**src/rtl/sum_acc_pkg.sv**
```systemverilog
// Shared types and default sizing for the adder-result accumulator.
// The top module derives its own limits from its parameters; these are the defaults.
package sum_acc_pkg;

    typedef enum logic {
        ACCUM = 1'b0,
        HOLD  = 1'b1
    } state_e;

    localparam int IN_W_DEF      = 4;
    localparam int ACC_W_DEF     = 8;
    localparam int FRAME_LEN_DEF = 8;
    localparam int CNT_W_DEF     = 4;

    localparam int ACC_MAX = 2**ACC_W_DEF - 1;
    localparam int SMP_W   = IN_W_DEF + 1;

    // An adder result carries its carry-out as the extra top bit.
    function automatic int smp_width(input int in_w);
        return in_w + 1;
    endfunction

endpackage

```
**src/rtl/sum_acc_sat_add.sv**
```systemverilog
// Combinational W-bit saturating adder; sat_o flags that the true sum exceeded 2**W-1.
module sat_add #(
    parameter int W = 8
) (
    input  logic [W-1:0] a_i,
    input  logic [W-1:0] b_i,
    output logic [W-1:0] sum_o,
    output logic         sat_o
);

    logic [W:0] raw;

    assign raw   = {1'b0, a_i} + {1'b0, b_i};
    assign sat_o = raw[W];
    assign sum_o = raw[W] ? {W{1'b1}} : raw[W-1:0];

endmodule

```
**src/rtl/sum_accumulator.sv**
```systemverilog
// Accumulates FRAME_LEN adder results into a saturating total and hands the
// frame total to a sink over a valid/ready port.
module sum_accumulator
    import sum_acc_pkg::*;
#(
    parameter int IN_W      = IN_W_DEF,
    parameter int ACC_W     = ACC_W_DEF,
    parameter int FRAME_LEN = FRAME_LEN_DEF,
    parameter int CNT_W     = CNT_W_DEF
) (
    input  logic             Clk,
    input  logic             Reset,
    input  logic             En,
    input  logic             InValid,
    output logic             InReady,
    input  logic [IN_W-1:0]  Sum,
    input  logic             Overflow,
    input  logic             Clear,
    output logic [ACC_W-1:0] AccOut,
    output logic             OutValid,
    input  logic             OutReady,
    output logic             SatFlag
);

    localparam int SW = smp_width(IN_W);
    localparam logic [CNT_W-1:0] LAST_CNT = CNT_W'(FRAME_LEN - 1);

    state_e           state_q, state_d;
    logic [ACC_W-1:0] acc_q, acc_d;
    logic [CNT_W-1:0] cnt_q, cnt_d;
    logic             sat_q, sat_d;
    logic [ACC_W-1:0] out_q, out_d;
    logic             oval_q, oval_d;
    logic             osat_q, osat_d;

    logic [SW-1:0]    sample;
    logic [ACC_W-1:0] sample_ext;
    logic [ACC_W-1:0] acc_sum;
    logic             add_sat;
    logic             accept;

    assign sample     = {Overflow, Sum};
    assign sample_ext = ACC_W'(sample);

    sat_add #(.W(ACC_W)) u_sat_add (
        .a_i   (acc_q),
        .b_i   (sample_ext),
        .sum_o (acc_sum),
        .sat_o (add_sat)
    );

    assign InReady = En && (state_q == ACCUM) && !Clear;
    assign accept  = InValid && InReady;

    always_comb begin
        state_d = state_q;
        acc_d   = acc_q;
        cnt_d   = cnt_q;
        sat_d   = sat_q;
        out_d   = out_q;
        oval_d  = oval_q;
        osat_d  = osat_q;
        case (state_q)
            ACCUM: begin
                // Clear only acts when the block is enabled, so En low freezes everything.
                if (En && Clear) begin
                    acc_d = '0;
                    cnt_d = '0;
                    sat_d = 1'b0;
                end else if (accept) begin
                    if (cnt_q == LAST_CNT) begin
                        out_d   = acc_sum;
                        osat_d  = sat_q | add_sat;
                        oval_d  = 1'b1;
                        acc_d   = '0;
                        cnt_d   = '0;
                        sat_d   = 1'b0;
                        state_d = HOLD;
                    end else begin
                        acc_d = acc_sum;
                        cnt_d = cnt_q + 1'b1;
                        sat_d = sat_q | add_sat;
                    end
                end
            end
            HOLD: begin
                // Drain does not depend on En so a stalled pipe can still empty.
                if (oval_q && OutReady) begin
                    oval_d  = 1'b0;
                    state_d = ACCUM;
                end
            end
            default: state_d = ACCUM;
        endcase
    end

    always_ff @(posedge Clk or posedge Reset) begin
        if (Reset) begin
            state_q <= ACCUM;
            acc_q   <= '0;
            cnt_q   <= '0;
            sat_q   <= 1'b0;
            out_q   <= '0;
            oval_q  <= 1'b0;
            osat_q  <= 1'b0;
        end else begin
            state_q <= state_d;
            acc_q   <= acc_d;
            cnt_q   <= cnt_d;
            sat_q   <= sat_d;
            out_q   <= out_d;
            oval_q  <= oval_d;
            osat_q  <= osat_d;
        end
    end

    assign AccOut   = out_q;
    assign OutValid = oval_q;
    assign SatFlag  = osat_q;

endmodule

```
**config.mk**
```make
export PLATFORM = ihp-sg13g2
export DESIGN_NAME = sum_accumulator
export DESIGN_NICKNAME = d
export VERILOG_FILES = /design/src/rtl/sum_acc_pkg.sv /design/src/rtl/sum_acc_sat_add.sv /design/src/rtl/sum_accumulator.sv
export SDC_FILE = /design/constraint.sdc
export NUM_CORES = 1
export LEC_CHECK = 0
export ABC_AREA = 0
export BUFFER_PORTS_ARGS = -buffer_cell sg13g2_buf_2
export CAP_MARGIN = 20
export CORE_MARGIN = 22
export CORE_UTILIZATION = 61
export CTS_CLUSTER_SIZE = 6
export DETAILED_ROUTE_END_ITERATION = 10
export PLACE_DENSITY = 0.86
export SYNTH_ARGS = -nofsm -noshare
export SYNTH_HDL_FRONTEND = slang
export SYNTH_SLANG_ARGS = --single-unit
```
**constraint.sdc**
```tcl
create_clock -name Clk -period 2.61 [get_ports Clk]
set_clock_uncertainty 0.2 [all_clocks]
set_input_delay 0.522 -clock Clk [delete_from_list [all_inputs] [get_ports Clk]]
set_output_delay 0.522 -clock Clk [all_outputs]
set_load 0.005 [all_outputs]
```
==> run_results.csv, run 1 <==
group,metric,value,unit
yosys,synth.most_common_cell,"dfrbpq_1",
cts,cts_setup_buffers,0,
pwr,powerDensity,247,nW/um2
timing,slew_headroom,0.819,
cts,cts_resized,0,
cts,cts_hold_buf,0,
hold_path,hold_path.class,"flip-flop to flip-flop",
global_routing,grt_max_degree,9,
cells_and_area,area_delta_synth_final,10.9,%
worst_setup_path,worst_ep_required_time,2470,ps
cells_and_area,diodes,0,
cts,cts_tree,"built",
cts,clockRootBuffer,"buf_2",
cells_and_area,nFillCells,197,
worst_setup_path,worstPathMaxFanout,8,
floorplanning,io_pins,22,
cts,clock_sinks,24,
timing,period_share,0.788,
floorplanning,coreArea,3830,um2
cts,clkLatencyLatePin,190,ps
floorplanning,initial_core_util,0.650,
pwr,ir_worst_vdd,1.96,mV
timing,timing.fmax,486,MHz
drt,routed_wirelength,4450,um
placement,gp_congestion,0.474,
pwr,p_leak,78.2,nW
cts,numCtsBuffers,5,
yosys,ys.warnings.count,1,
cells_and_area,nNetsFinal,211,
drt,via_count,1308,
floorplanning,fp-row-count,16,
yosys,ys_ff_latch,24,
flow_run,maxCapViolations,0,
placement,portBuffers,21,
timing,setup_viol,0,
drt,drt_iter0_drc,95,
timing,worstMarginPinSlew,455,ps
timing,drv_fanout,0,
worst_setup_path,worst_setup_path_start_kind,"input pin",
worst_setup_path,critical_path_class,"input pin to flip-flop",
yosys,synth_top_cell_area_share,0.472,
outcome,status,"complete, no violations",
yosys,ys_seq_area_frac,0.472,
drt,wl_per_cell,22.5,um
yosys,synth_area_leader_cell,"dfrbpq_1",
drt,viasPerCell,6.61,
cells_and_area,final_util,0.720,
placement,dpl.hpwl,3590,um
floorplanning,nWellTaps,0,
floorplanning,die_area,11600,um2
cts,cts_buffer_depth,2,
cells_and_area,drive_gt1_frac,0.131,
floorplanning,die_h,108,um
worst_setup_path,endpoint_kind,"flip-flop",
cts,htree_levels,2,
yosys,synth_area_leaders,"dfrbpq_1 (47%), a22oi_1 (6.5%), nand2_1 (6.4%)",
global_routing,grt_pass1_wl,7220,um
timing,finalHoldViolations,0,
yosys,syn_nets,178,
worst_setup_path,crit_arrival,1910,ps
global_routing,overflow,0,
yosys,synth-main-ff-cell,"dfrbpq_1",
timing,slew_viol_final,0,
yosys,synth.cells.most_frequent,"dfrbpq_1 (24), nand2_1 (22), a22oi_1 (15), o21ai_1 (15), inv_1 (14)",
yosys,netlist_instances,167,
cells_and_area,instances_no_fill,198,
timing,tns,0,ps
global_routing,antenna_found_initial,0,
cts,clk_pin_slew_worst_paths,70,ps
drt,drc,0,
timing,rsz0062_at_grt,"no",
yosys,syn_area_per_cell,14.9,um2
timing,whs,86.9,ps
yosys,synth_area,2490,um2
global_routing,grt_pass1_vias,1261,
floorplanning,dieWidth,108,um
global_routing,grtUsageTotal,0.0568,
placement,dp.cells,193,
timing,period_minus_slack,2060,ps
yosys,synth_cell_types,26,
drt,drt_pre_antenna_iters,4,
drt,ant_nets,0,
==> metrics by stage <==
stage	worst slack, ps	total power [mW]	cell area (um2)
2_1_floorplan	853	0.559	2490
3_3_place_gp	495	0.580	2710
3_5_place_dp	371	0.583	2710
4_1_cts	574	0.682	2760
5_1_grt	397	0.704	2760
6_report	554	0.681	2760
==> layout make-up <==
class | count | area, um2 | share of cell area
inverter | 14 | 76.2 | 0.0276
multi-input combinational | 126 | 1210 | 0.440
timing repair buffer | 29 | 249 | 0.0901
clock buffer | 5 | 45.4 | 0.0164
sequential | 24 | 1180 | 0.426
==> per-layer routing <==
metal	global-route usage	part of all wire	vias up	wire length, um
Metal5	0	0	-	0
Metal4	0	0.031	0	136
Metal3	0.0883	0.43	48	1910
Metal2	0.147	0.54	597	2400
Metal1	-	-	663	-
==> logic make-up (layout without fill, tap and decap cells) <==
family                 count (synthesis)  in the layout  synth area share
AO/OA/AOI/OAI                         49             49             0.203
buffers and inverters                 17             48            0.0401
AND/OR/NAND/NOR                       70             70             0.241
multiplexers                           2              2            0.0146
XOR/XNOR                               5              5            0.0292
flip-flops                            24             24             0.472
==> worst max-delay path, stage by stage <==
cell and delay [ps]:
buf_2 70, a22oi_1 120, nor4_1 200, nor4_1 120, a221oi_1 420, nand3_1 310, a22oi_1 130
==> final timing paths <==
path / depth (start not counted) / slack, ps / from / to
max: 7 / 550 / Sum[1] / sat_q
max in group asynchronous: 4 / 1290 / Reset / AccOut[0]
min in group asynchronous: 2 / 390 / Reset / acc_q[2]
max reg2reg: 6 / 680 / acc_q[1] / sat_q
min: 1 / 90 / cnt_q[3] / cnt_q[3]
min reg2reg: 1 / 90 / cnt_q[3] / cnt_q[3]
==> power by group <==
part	switching, mW	internal (mW)
sequential	0.0109	0.497
combinational	0.0410	0.0272
clock	0.0669	0.0383
==> state kept, by name, summed over array words and instances, names as in the netlist <==
signal    cells
sat_q         1
AccOut        8
state_q       1
OutValid      1
SatFlag       1
acc_q         8
cnt_q         4
==> placed cells by master, fill, tap and decap left out, types with 2 or more instances in the layout <==
master / count
dfrbpq_1: 24
nor2_1: 13
nor3_1: 5
o21ai_1: 15
mux2_1: 2
nor2b_1: 3
and2_1: 8
inv_1: 14
or3_1: 2
buf_1: 8
nand2_1: 22
or2_1: 2
a21oi_1: 10
nand3_1: 5
nand2b_1: 3
xnor2_1: 4
nor4_1: 3
buf_2: 26
a22oi_1: 15
a21o_1: 8
(Power assumes the default switching activity.)
==> inputs of run 2 (changes only) <==
--- a/config.mk
+++ b/config.mk
@@ -5,14 +5,14 @@
 export SDC_FILE = /design/constraint.sdc
 export NUM_CORES = 1
 export LEC_CHECK = 0
-export ABC_AREA = 0
+export ABC_AREA = 1
 export BUFFER_PORTS_ARGS = -buffer_cell sg13g2_buf_2
 export CAP_MARGIN = 20
 export CORE_MARGIN = 22
-export CORE_UTILIZATION = 61
+export CORE_UTILIZATION = 55
 export CTS_CLUSTER_SIZE = 6
 export DETAILED_ROUTE_END_ITERATION = 10
-export PLACE_DENSITY = 0.86
+export PLACE_DENSITY = 0.8
 export SYNTH_ARGS = -nofsm -noshare
 export SYNTH_HDL_FRONTEND = slang
 export SYNTH_SLANG_ARGS = --single-unit
==> constraint.sdc (replaced) <==
create_clock -name Clk -period 2.07 [get_ports Clk]
set_clock_uncertainty 0.2 [all_clocks]
set_input_delay 0.414 -clock Clk [delete_from_list [all_inputs] [get_ports Clk]]
set_output_delay 0.414 -clock Clk [all_outputs]
set_load 0.005 [all_outputs]
==> run 2 against run 1 <==
  * Synthesized area shrank 10%
  * Utilization is 6.3 points lower
  * Global-route usage decreased by 0.36 points
  * Synthesized cell count decreased by 14%
  * Clock power increased by 36%
  * Via count is 24% lower
  * Die area is essentially flat
  * Critical path type unchanged
  * Critical endpoint is now AccOut[1]
==> run_results.csv, run 2 <==
group,metric,value,unit
yosys,syn_area_per_cell,15.6,um2
worst_setup_path,worst_ep_required_time,1960,ps
global_routing,grtUsageTotal,0.0532,
placement,dpl.hpwl,3150,um
timing,finalHoldViolations,0,
yosys,synth_top_cell_area_share,0.525,
flow_run,maxCapViolations,0,
pwr,pwr-share-clk,0.175,
drt,wl_per_cell,22.6,um
placement,gp_congestion,0.496,
floorplanning,initial_core_util,0.585,
cells_and_area,nFillCells,200,
cells_and_area,fin_area,2520,um2
timing,tns,0,ps
cts,cts_hold_buf,0,
drt,routed-wl-metal4,45,um
hold_path,hold_path.class,"flip-flop to flip-flop",
yosys,synth.cells.most_frequent,"nand2_1 (54), dfrbpq_1 (24), nand2_2 (17)",
yosys,syn_nets,155,
floorplanning,coreArea,3830,um2
yosys,synth_area_leaders,"dfrbpq_1 (52%), nand2_1 (17%), nand2_2 (8.3%)",
timing,drv_fanout,0,
worst_setup_path,worstPathMaxFanout,6,
yosys,synth.most_common_cell,"nand2_1",
placement,placed_cell_area,2470,um2
cells_and_area,final_util,0.657,
pwr,p_int,692,uW
drt,viasPerCell,5.61,
cts,htree_levels,2,
drt,drt_iter0_drc,59,
drt,drt_pre_antenna_iters,4,
cells_and_area,nNetsFinal,189,
hold_path,hold_end,"cnt_q[3]",
pwr,ir_worst_vdd,4.17,mV
cts,clockRootBuffer,"buf_2",
pwr,netSwitchingFraction,0.153,
floorplanning,die_area,11600,um2
drt,routed_wirelength,3970,um
hold_path,hp-start,"cnt_q[3]",
yosys,ys_ff_latch,24,
global_routing,grt_max_degree,9,
worst_setup_path,critical_path_class,"input pin to flip-flop",
cells_and_area,area_delta_synth_final,12.4,%
worst_setup_path,worst_setup_path_start_kind,"input pin",
drt,ant_nets,0,
worst_setup_path,ff2ff_setup_slack,440,ps
pwr,p_switching,125,uW
cts,cts_tree,"built",
pwr,combPwrFrac,0.056,
drt,wirelength_metal2,2310,um
yosys,ys_seq_area_frac,0.525,
hold_path,worstHoldPathCells,2,
timing,worstMarginPinSlew,255,ps
floorplanning,die_h,108,um
cells_and_area,final_cell_mix,"nand2_1 (54), buf_2 (26), dfrbpq_1 (24), nand2_2 (17), inv_1 (8)",
cts,cts_buffer_depth,2,
cts,clock_sinks,24,
cts,clk_pin_slew_worst_paths,70,ps
placement,portBuffers,21,
cells_and_area,drive_gt1_frac,0.284,
global_routing,overflow,0,
pwr,pwr-share-seq,0.769,
drt,via_count,988,
timing,timing.fmax,602,MHz
pwr,powerDensity,324,nW/um2
outcome,status,"complete, no violations",
worst_setup_path,worstRegToRegCells,13,
cells_and_area,diodes,0,
floorplanning,dieWidth,108,um
yosys,synth_area,2240,um2
cts,cts_resized,0,
yosys,synth-main-ff-cell,"dfrbpq_1",
drt,wl_metal3,1620,um
worst_setup_path,endpoint_kind,"flip-flop",
global_routing,antenna_found_initial,0,
yosys,synth_area_leader_cell,"dfrbpq_1",
floorplanning,nWellTaps,0,
floorplanning,io_pins,22,
yosys,ys.warnings.count,1,
cts,clkLatencyLatePin,200,ps
pwr,p_leak,94.1,nW
floorplanning,fp-row-count,16,
drt,drc,0,
worst_setup_path,r2r_end,"AccOut[1]",
timing,period_share,0.802,
cts,numCtsBuffers,5,
cells_and_area,final_common_cell,"nand2_1",
timing,period_minus_slack,1660,ps
placement,dp_worst_setup_slack,214,ps
yosys,synth_cell_types,23,
global_routing,grt_pass1_vias,1036,
timing,slew_viol_final,0,
timing,setup_viol,0,
global_routing,grt_pass1_wl,6370,um
worst_setup_path,rr_startpoint,"acc_q[0]",
timing,slew_headroom,0.898,
timing,rsz0062_at_grt,"no",
worst_setup_path,crit_arrival,1550,ps
timing,setup_slack,410,ps
yosys,netlist_instances,144,
cts,cts_setup_buffers,0,
-- run 2: cell count changes in the layout (fill, tap and decap cells not counted), moves of 3 or more --
cell	before	now
nor2_1	13	4
nand2_2	0	17
a21oi_1	10	7
nand2_1	22	54
nor4_1	3	0
nand3_1	5	1
a21o_1	8	1
nor3_1	5	1
o21ai_1	15	3
and2_1	8	0
a22oi_1	15	1
inv_1	14	8
-- run 2: final cells by class --
type	count	area, um2	area share
Sequential cell	24	1180	0.467
Multi-Input combinational cell	109	991	0.393
Inverter	9	50.8	0.0202
Timing Repair Buffer	29	256	0.102
Clock buffer	5	45.4	0.0180
-- run 2: stage by stage --
stage | cells | hold WS, ps | total power [mW]
6_report | 176 | 90.8 | 0.817
5_1_grt | 176 | 121 | 0.838
4_1_cts | 176 | 94.3 | 0.820
3_5_place_dp | 171 | 74.6 | 0.686
3_3_place_gp | 171 | 57.5 | 0.682
2_1_floorplan | 144 | 46.4 | 0.669
-- run 2: worst max path at each step --
stage / from / to / cells after the start
finish: Sum[0] / AccOut[1] / 14
global route: Sum[0] / AccOut[1] / 14
CTS: Sum[0] / AccOut[1] / 14
detailed placement: Sum[0] / AccOut[1] / 14
global placement: Sum[0] / acc_q[2] / 14
floorplan: Sum[0] / sat_q / 12
-- run 2: worst max-delay path, cell delays in order --
cell and delay, ps:
buf_2 60, nand2_2 70, o21ai_1 140, nand2_1 90, nand2_2 50, nand2_2 50
nand2_2 50, nand2_2 50, nand2_2 50, nand4_1 200, buf_4 170, nand2_2 40
nand2_1 60, nand2_1 50
-- run 2: cells by family (layout without fill, tap and decap cells) --
group | after synthesis | count (layout) | synth area share
compound gates | 12 | 12 | 0.0510
simple gates | 88 | 88 | 0.333
xor+xnor | 9 | 9 | 0.0583
buf+inv | 11 | 43 | 0.0332
flops | 24 | 24 | 0.525
-- run 2: per-layer routing --
| layer | share of wire | global-route usage |
|---|---|---|
| Metal5 | 0 | 0 |
| Metal4 | 0.011 | 0 |
| Metal3 | 0.41 | 0.0793 |
| Metal2 | 0.58 | 0.142 |
-- run 2: power by group through the flow --
stage / combinational [mW] / sequential, mW / clock, mW
after global placement: 0.0427 / 0.640 / 0
after CTS: 0.0459 / 0.628 / 0.146
final: 0.0459 / 0.628 / 0.143
after global routing: 0.0509 / 0.627 / 0.160
after detailed placement: 0.0454 / 0.640 / 0
after floorplan: 0.0299 / 0.639 / 0
==> inputs of run 3 (changes only) <==
--- a/config.mk
+++ b/config.mk
@@ -5,14 +5,14 @@
 export SDC_FILE = /design/constraint.sdc
 export NUM_CORES = 1
 export LEC_CHECK = 0
-export ABC_AREA = 1
+export ABC_AREA = 0
 export BUFFER_PORTS_ARGS = -buffer_cell sg13g2_buf_2
 export CAP_MARGIN = 20
 export CORE_MARGIN = 22
-export CORE_UTILIZATION = 55
+export CORE_UTILIZATION = 51
 export CTS_CLUSTER_SIZE = 6
 export DETAILED_ROUTE_END_ITERATION = 10
-export PLACE_DENSITY = 0.8
+export PLACE_DENSITY = 0.77
 export SYNTH_ARGS = -nofsm -noshare
 export SYNTH_HDL_FRONTEND = slang
 export SYNTH_SLANG_ARGS = --single-unit
==> constraint.sdc (replaced) <==
create_clock -name Clk -period 1.4 [get_ports Clk]
set_clock_uncertainty 0.2 [all_clocks]
set_input_delay 0.28 -clock Clk [delete_from_list [all_inputs] [get_ports Clk]]
set_output_delay 0.28 -clock Clk [all_outputs]
set_load 0.005 [all_outputs]
==> run 3 against run 2 <==
  * The run now ends with negative setup slack unresolved
  * Non-clock buffer count rose by 48
  * Critical path type is now flip-flop to flip-flop
  * Critical path depth fell by 7
  * Sequential power grew 51%
  * Cell count up 40%
  * First-iteration DRC count rose by 86%
  * Clock power increased by 87%
  * Count of clock-buffer cells in the layout did not move
  * Worst hold slack got worse by 4.8 ps
  * Utilization is 2.8 points higher
==> run_results.csv, run 3 (synthesized netlist as in run 1, its figures left out) <==
group,metric,value,unit
drt,routed-wl-metal4,386,um
drt,routed_wirelength,5470,um
drt,drt_pre_antenna_iters,4,
placement,gp_congestion,0.481,
worst_setup_path,endpoint_kind,"flip-flop",
cells_and_area,instances_no_fill,246,
drt,ant_nets,0,
cts,cts_buffer_depth,2,
floorplanning,fp-row-count,18,
cells_and_area,final_cell_mix,"buf_1 (49), buf_2 (25), dfrbpq_1 (22), nand2_1 (17)",
cells_and_area,diodes,0,
drt,wl_per_cell,22.2,um
timing,slew_viol_final,0,
worst_setup_path,worst_ep_required_time,1260,ps
placement,dpl.hpwl,4100,um
pwr,ir_worst_vdd,2.77,mV
timing,timing.fmax,652,MHz
timing,worstMarginPinSlew,240,ps
floorplanning,coreArea,4740,um2
floorplanning,io_pins,22,
global_routing,grt_pass1_wl,8800,um
global_routing,grt_pass1_vias,1518,
global_routing,grt_max_degree,9,
timing,setup_slack,-133,ps
worst_setup_path,worst_setup_path_start_kind,"flip-flop",
floorplanning,die_area,13000,um2
outcome,violations,"negative setup slack",
timing,period_share,1.10,
drt,drt_iter0_drc,110,
timing,drv_fanout,0,
flow_run,maxCapViolations,0,
worst_setup_path,r2r_end,"AccOut[2]",
drt,viasPerCell,6.15,
worst_setup_path,rr_startpoint,"acc_q[1]",
cells_and_area,area_delta_synth_final,30.3,%
timing,finalHoldViolations,0,
pwr,p_leak,110,nW
cts,clkLatencyLatePin,190,ps
floorplanning,nWellTaps,0,
cts,clock_sinks,24,
cts,numCtsBuffers,5,
placement,dp.cells,234,
outcome,status,"complete, but fails checks",
cells_and_area,nNetsFinal,259,
cts,cts_tree,"built",
worst_setup_path,ff2ff_setup_slack,-130,ps
worst_setup_path,critical_path_class,"flip-flop to flip-flop",
drt,wirelength_metal2,2950,um
worst_setup_path,crit_path_start,"acc_q[1]",
placement,portBuffers,21,
cells_and_area,final_util,0.685,
worst_setup_path,crit_arrival,1390,ps
pwr,powerDensity,432,nW/um2
timing,setup_viol,18,
drt,drc,0,
cells_and_area,final_common_cell,"buf_1",
worst_setup_path,worstPathMaxFanout,7,
worst_setup_path,worstRegToRegCells,7,
hold_path,hold_path.class,"flip-flop to flip-flop",
worst_setup_path,crit_end,"AccOut[2]",
cts,htree_levels,2,
global_routing,overflow,0,
floorplanning,initial_core_util,0.526,
timing,slew_headroom,0.904,
drt,wl_metal3,2130,um
cells_and_area,nFillCells,245,
global_routing,antenna_found_initial,0,
timing,period_minus_slack,1530,ps
floorplanning,die_h,114,um
cells_and_area,drive_gt1_frac,0.199,
cts,clk_pin_slew_worst_paths,40,ps
timing,rsz0062_at_grt,"yes",
floorplanning,dieWidth,114,um
cells_and_area,fin_area,3240,um2
placement,placed_cell_area,3030,um2
drt,via_count,1512,
global_routing,grtUsageTotal,0.0618,
cts,clockRootBuffer,"buf_4",
## run 3: per-layer routing
metal   up-vias  global-route usage  part of all wire
Metal2      688               0.167              0.54
Metal5        -                   0                 0
Metal4        0             0.00690             0.071
Metal3       61              0.0852              0.39
Metal1      763                   -                 -
## run 3: power breakdown
| group | switching (mW) | internal [mW] |
|---|---|---|
| Sequential | 0.0164 | 0.932 |
| Clock | 0.137 | 0.132 |
| Combinational | 0.103 | 0.0801 |
| Total | 0.256 | 1.14 |
## run 3: metrics by stage
stage	TNS, ps	hold slack (ps)	worst slack [ps]	power, mW
after floorplan	-589	57.4	-99.7	1.04
after global placement	-3190	68.3	-220	1.11
after detailed placement	-4110	70.0	-279	1.12
after CTS	-1070	82.4	-98.0	1.40
after global routing	-3050	101	-192	1.46
final	-1870	86.0	-133	1.40
## run 3: timing repair
| item | in CTS | in global routing |
|---|---|---|
| hold buffers | 0 | 0 |
| setup endpoints to repair | 18 | 18 |
| setup buffers | 7 | 3 |
| cloned | 0 | 0 |
| pin swaps | 12 | 13 |
| resized for setup | 7 | 13 |
| endpoints found under the hold margin | 0 | 0 |
## run 3: layout make-up
type	instances	area (um2)	share of cell area
clock buffer	5	72.6	0.0224
inverter	14	76.2	0.0235
multi-input combinational	126	1280	0.395
sequential	24	1180	0.364
timing repair buffer	77	635	0.196
## run 3: worst min path at each step
stage           endpoint  cells after the start  slack [ps]       from
3_3_place_gp    cnt_q[3]                      1          70   cnt_q[3]
6_report       AccOut[6]                      2          90  AccOut[6]
4_1_cts         cnt_q[3]                      1          80   cnt_q[3]
3_5_place_dp    cnt_q[3]                      1          70   cnt_q[3]
2_1_floorplan   cnt_q[3]                      1          60   cnt_q[3]
5_1_grt         cnt_q[3]                      1         100   cnt_q[3]
## run 3: critical path: stages, from the launching register on
cell and delay [ps]:
dfrbpq_2 210, a22oi_1 130, or4_1 220, and2_1 90, a221oi_1 180, buf_4 190, nand2_2 90, a22oi_1 100
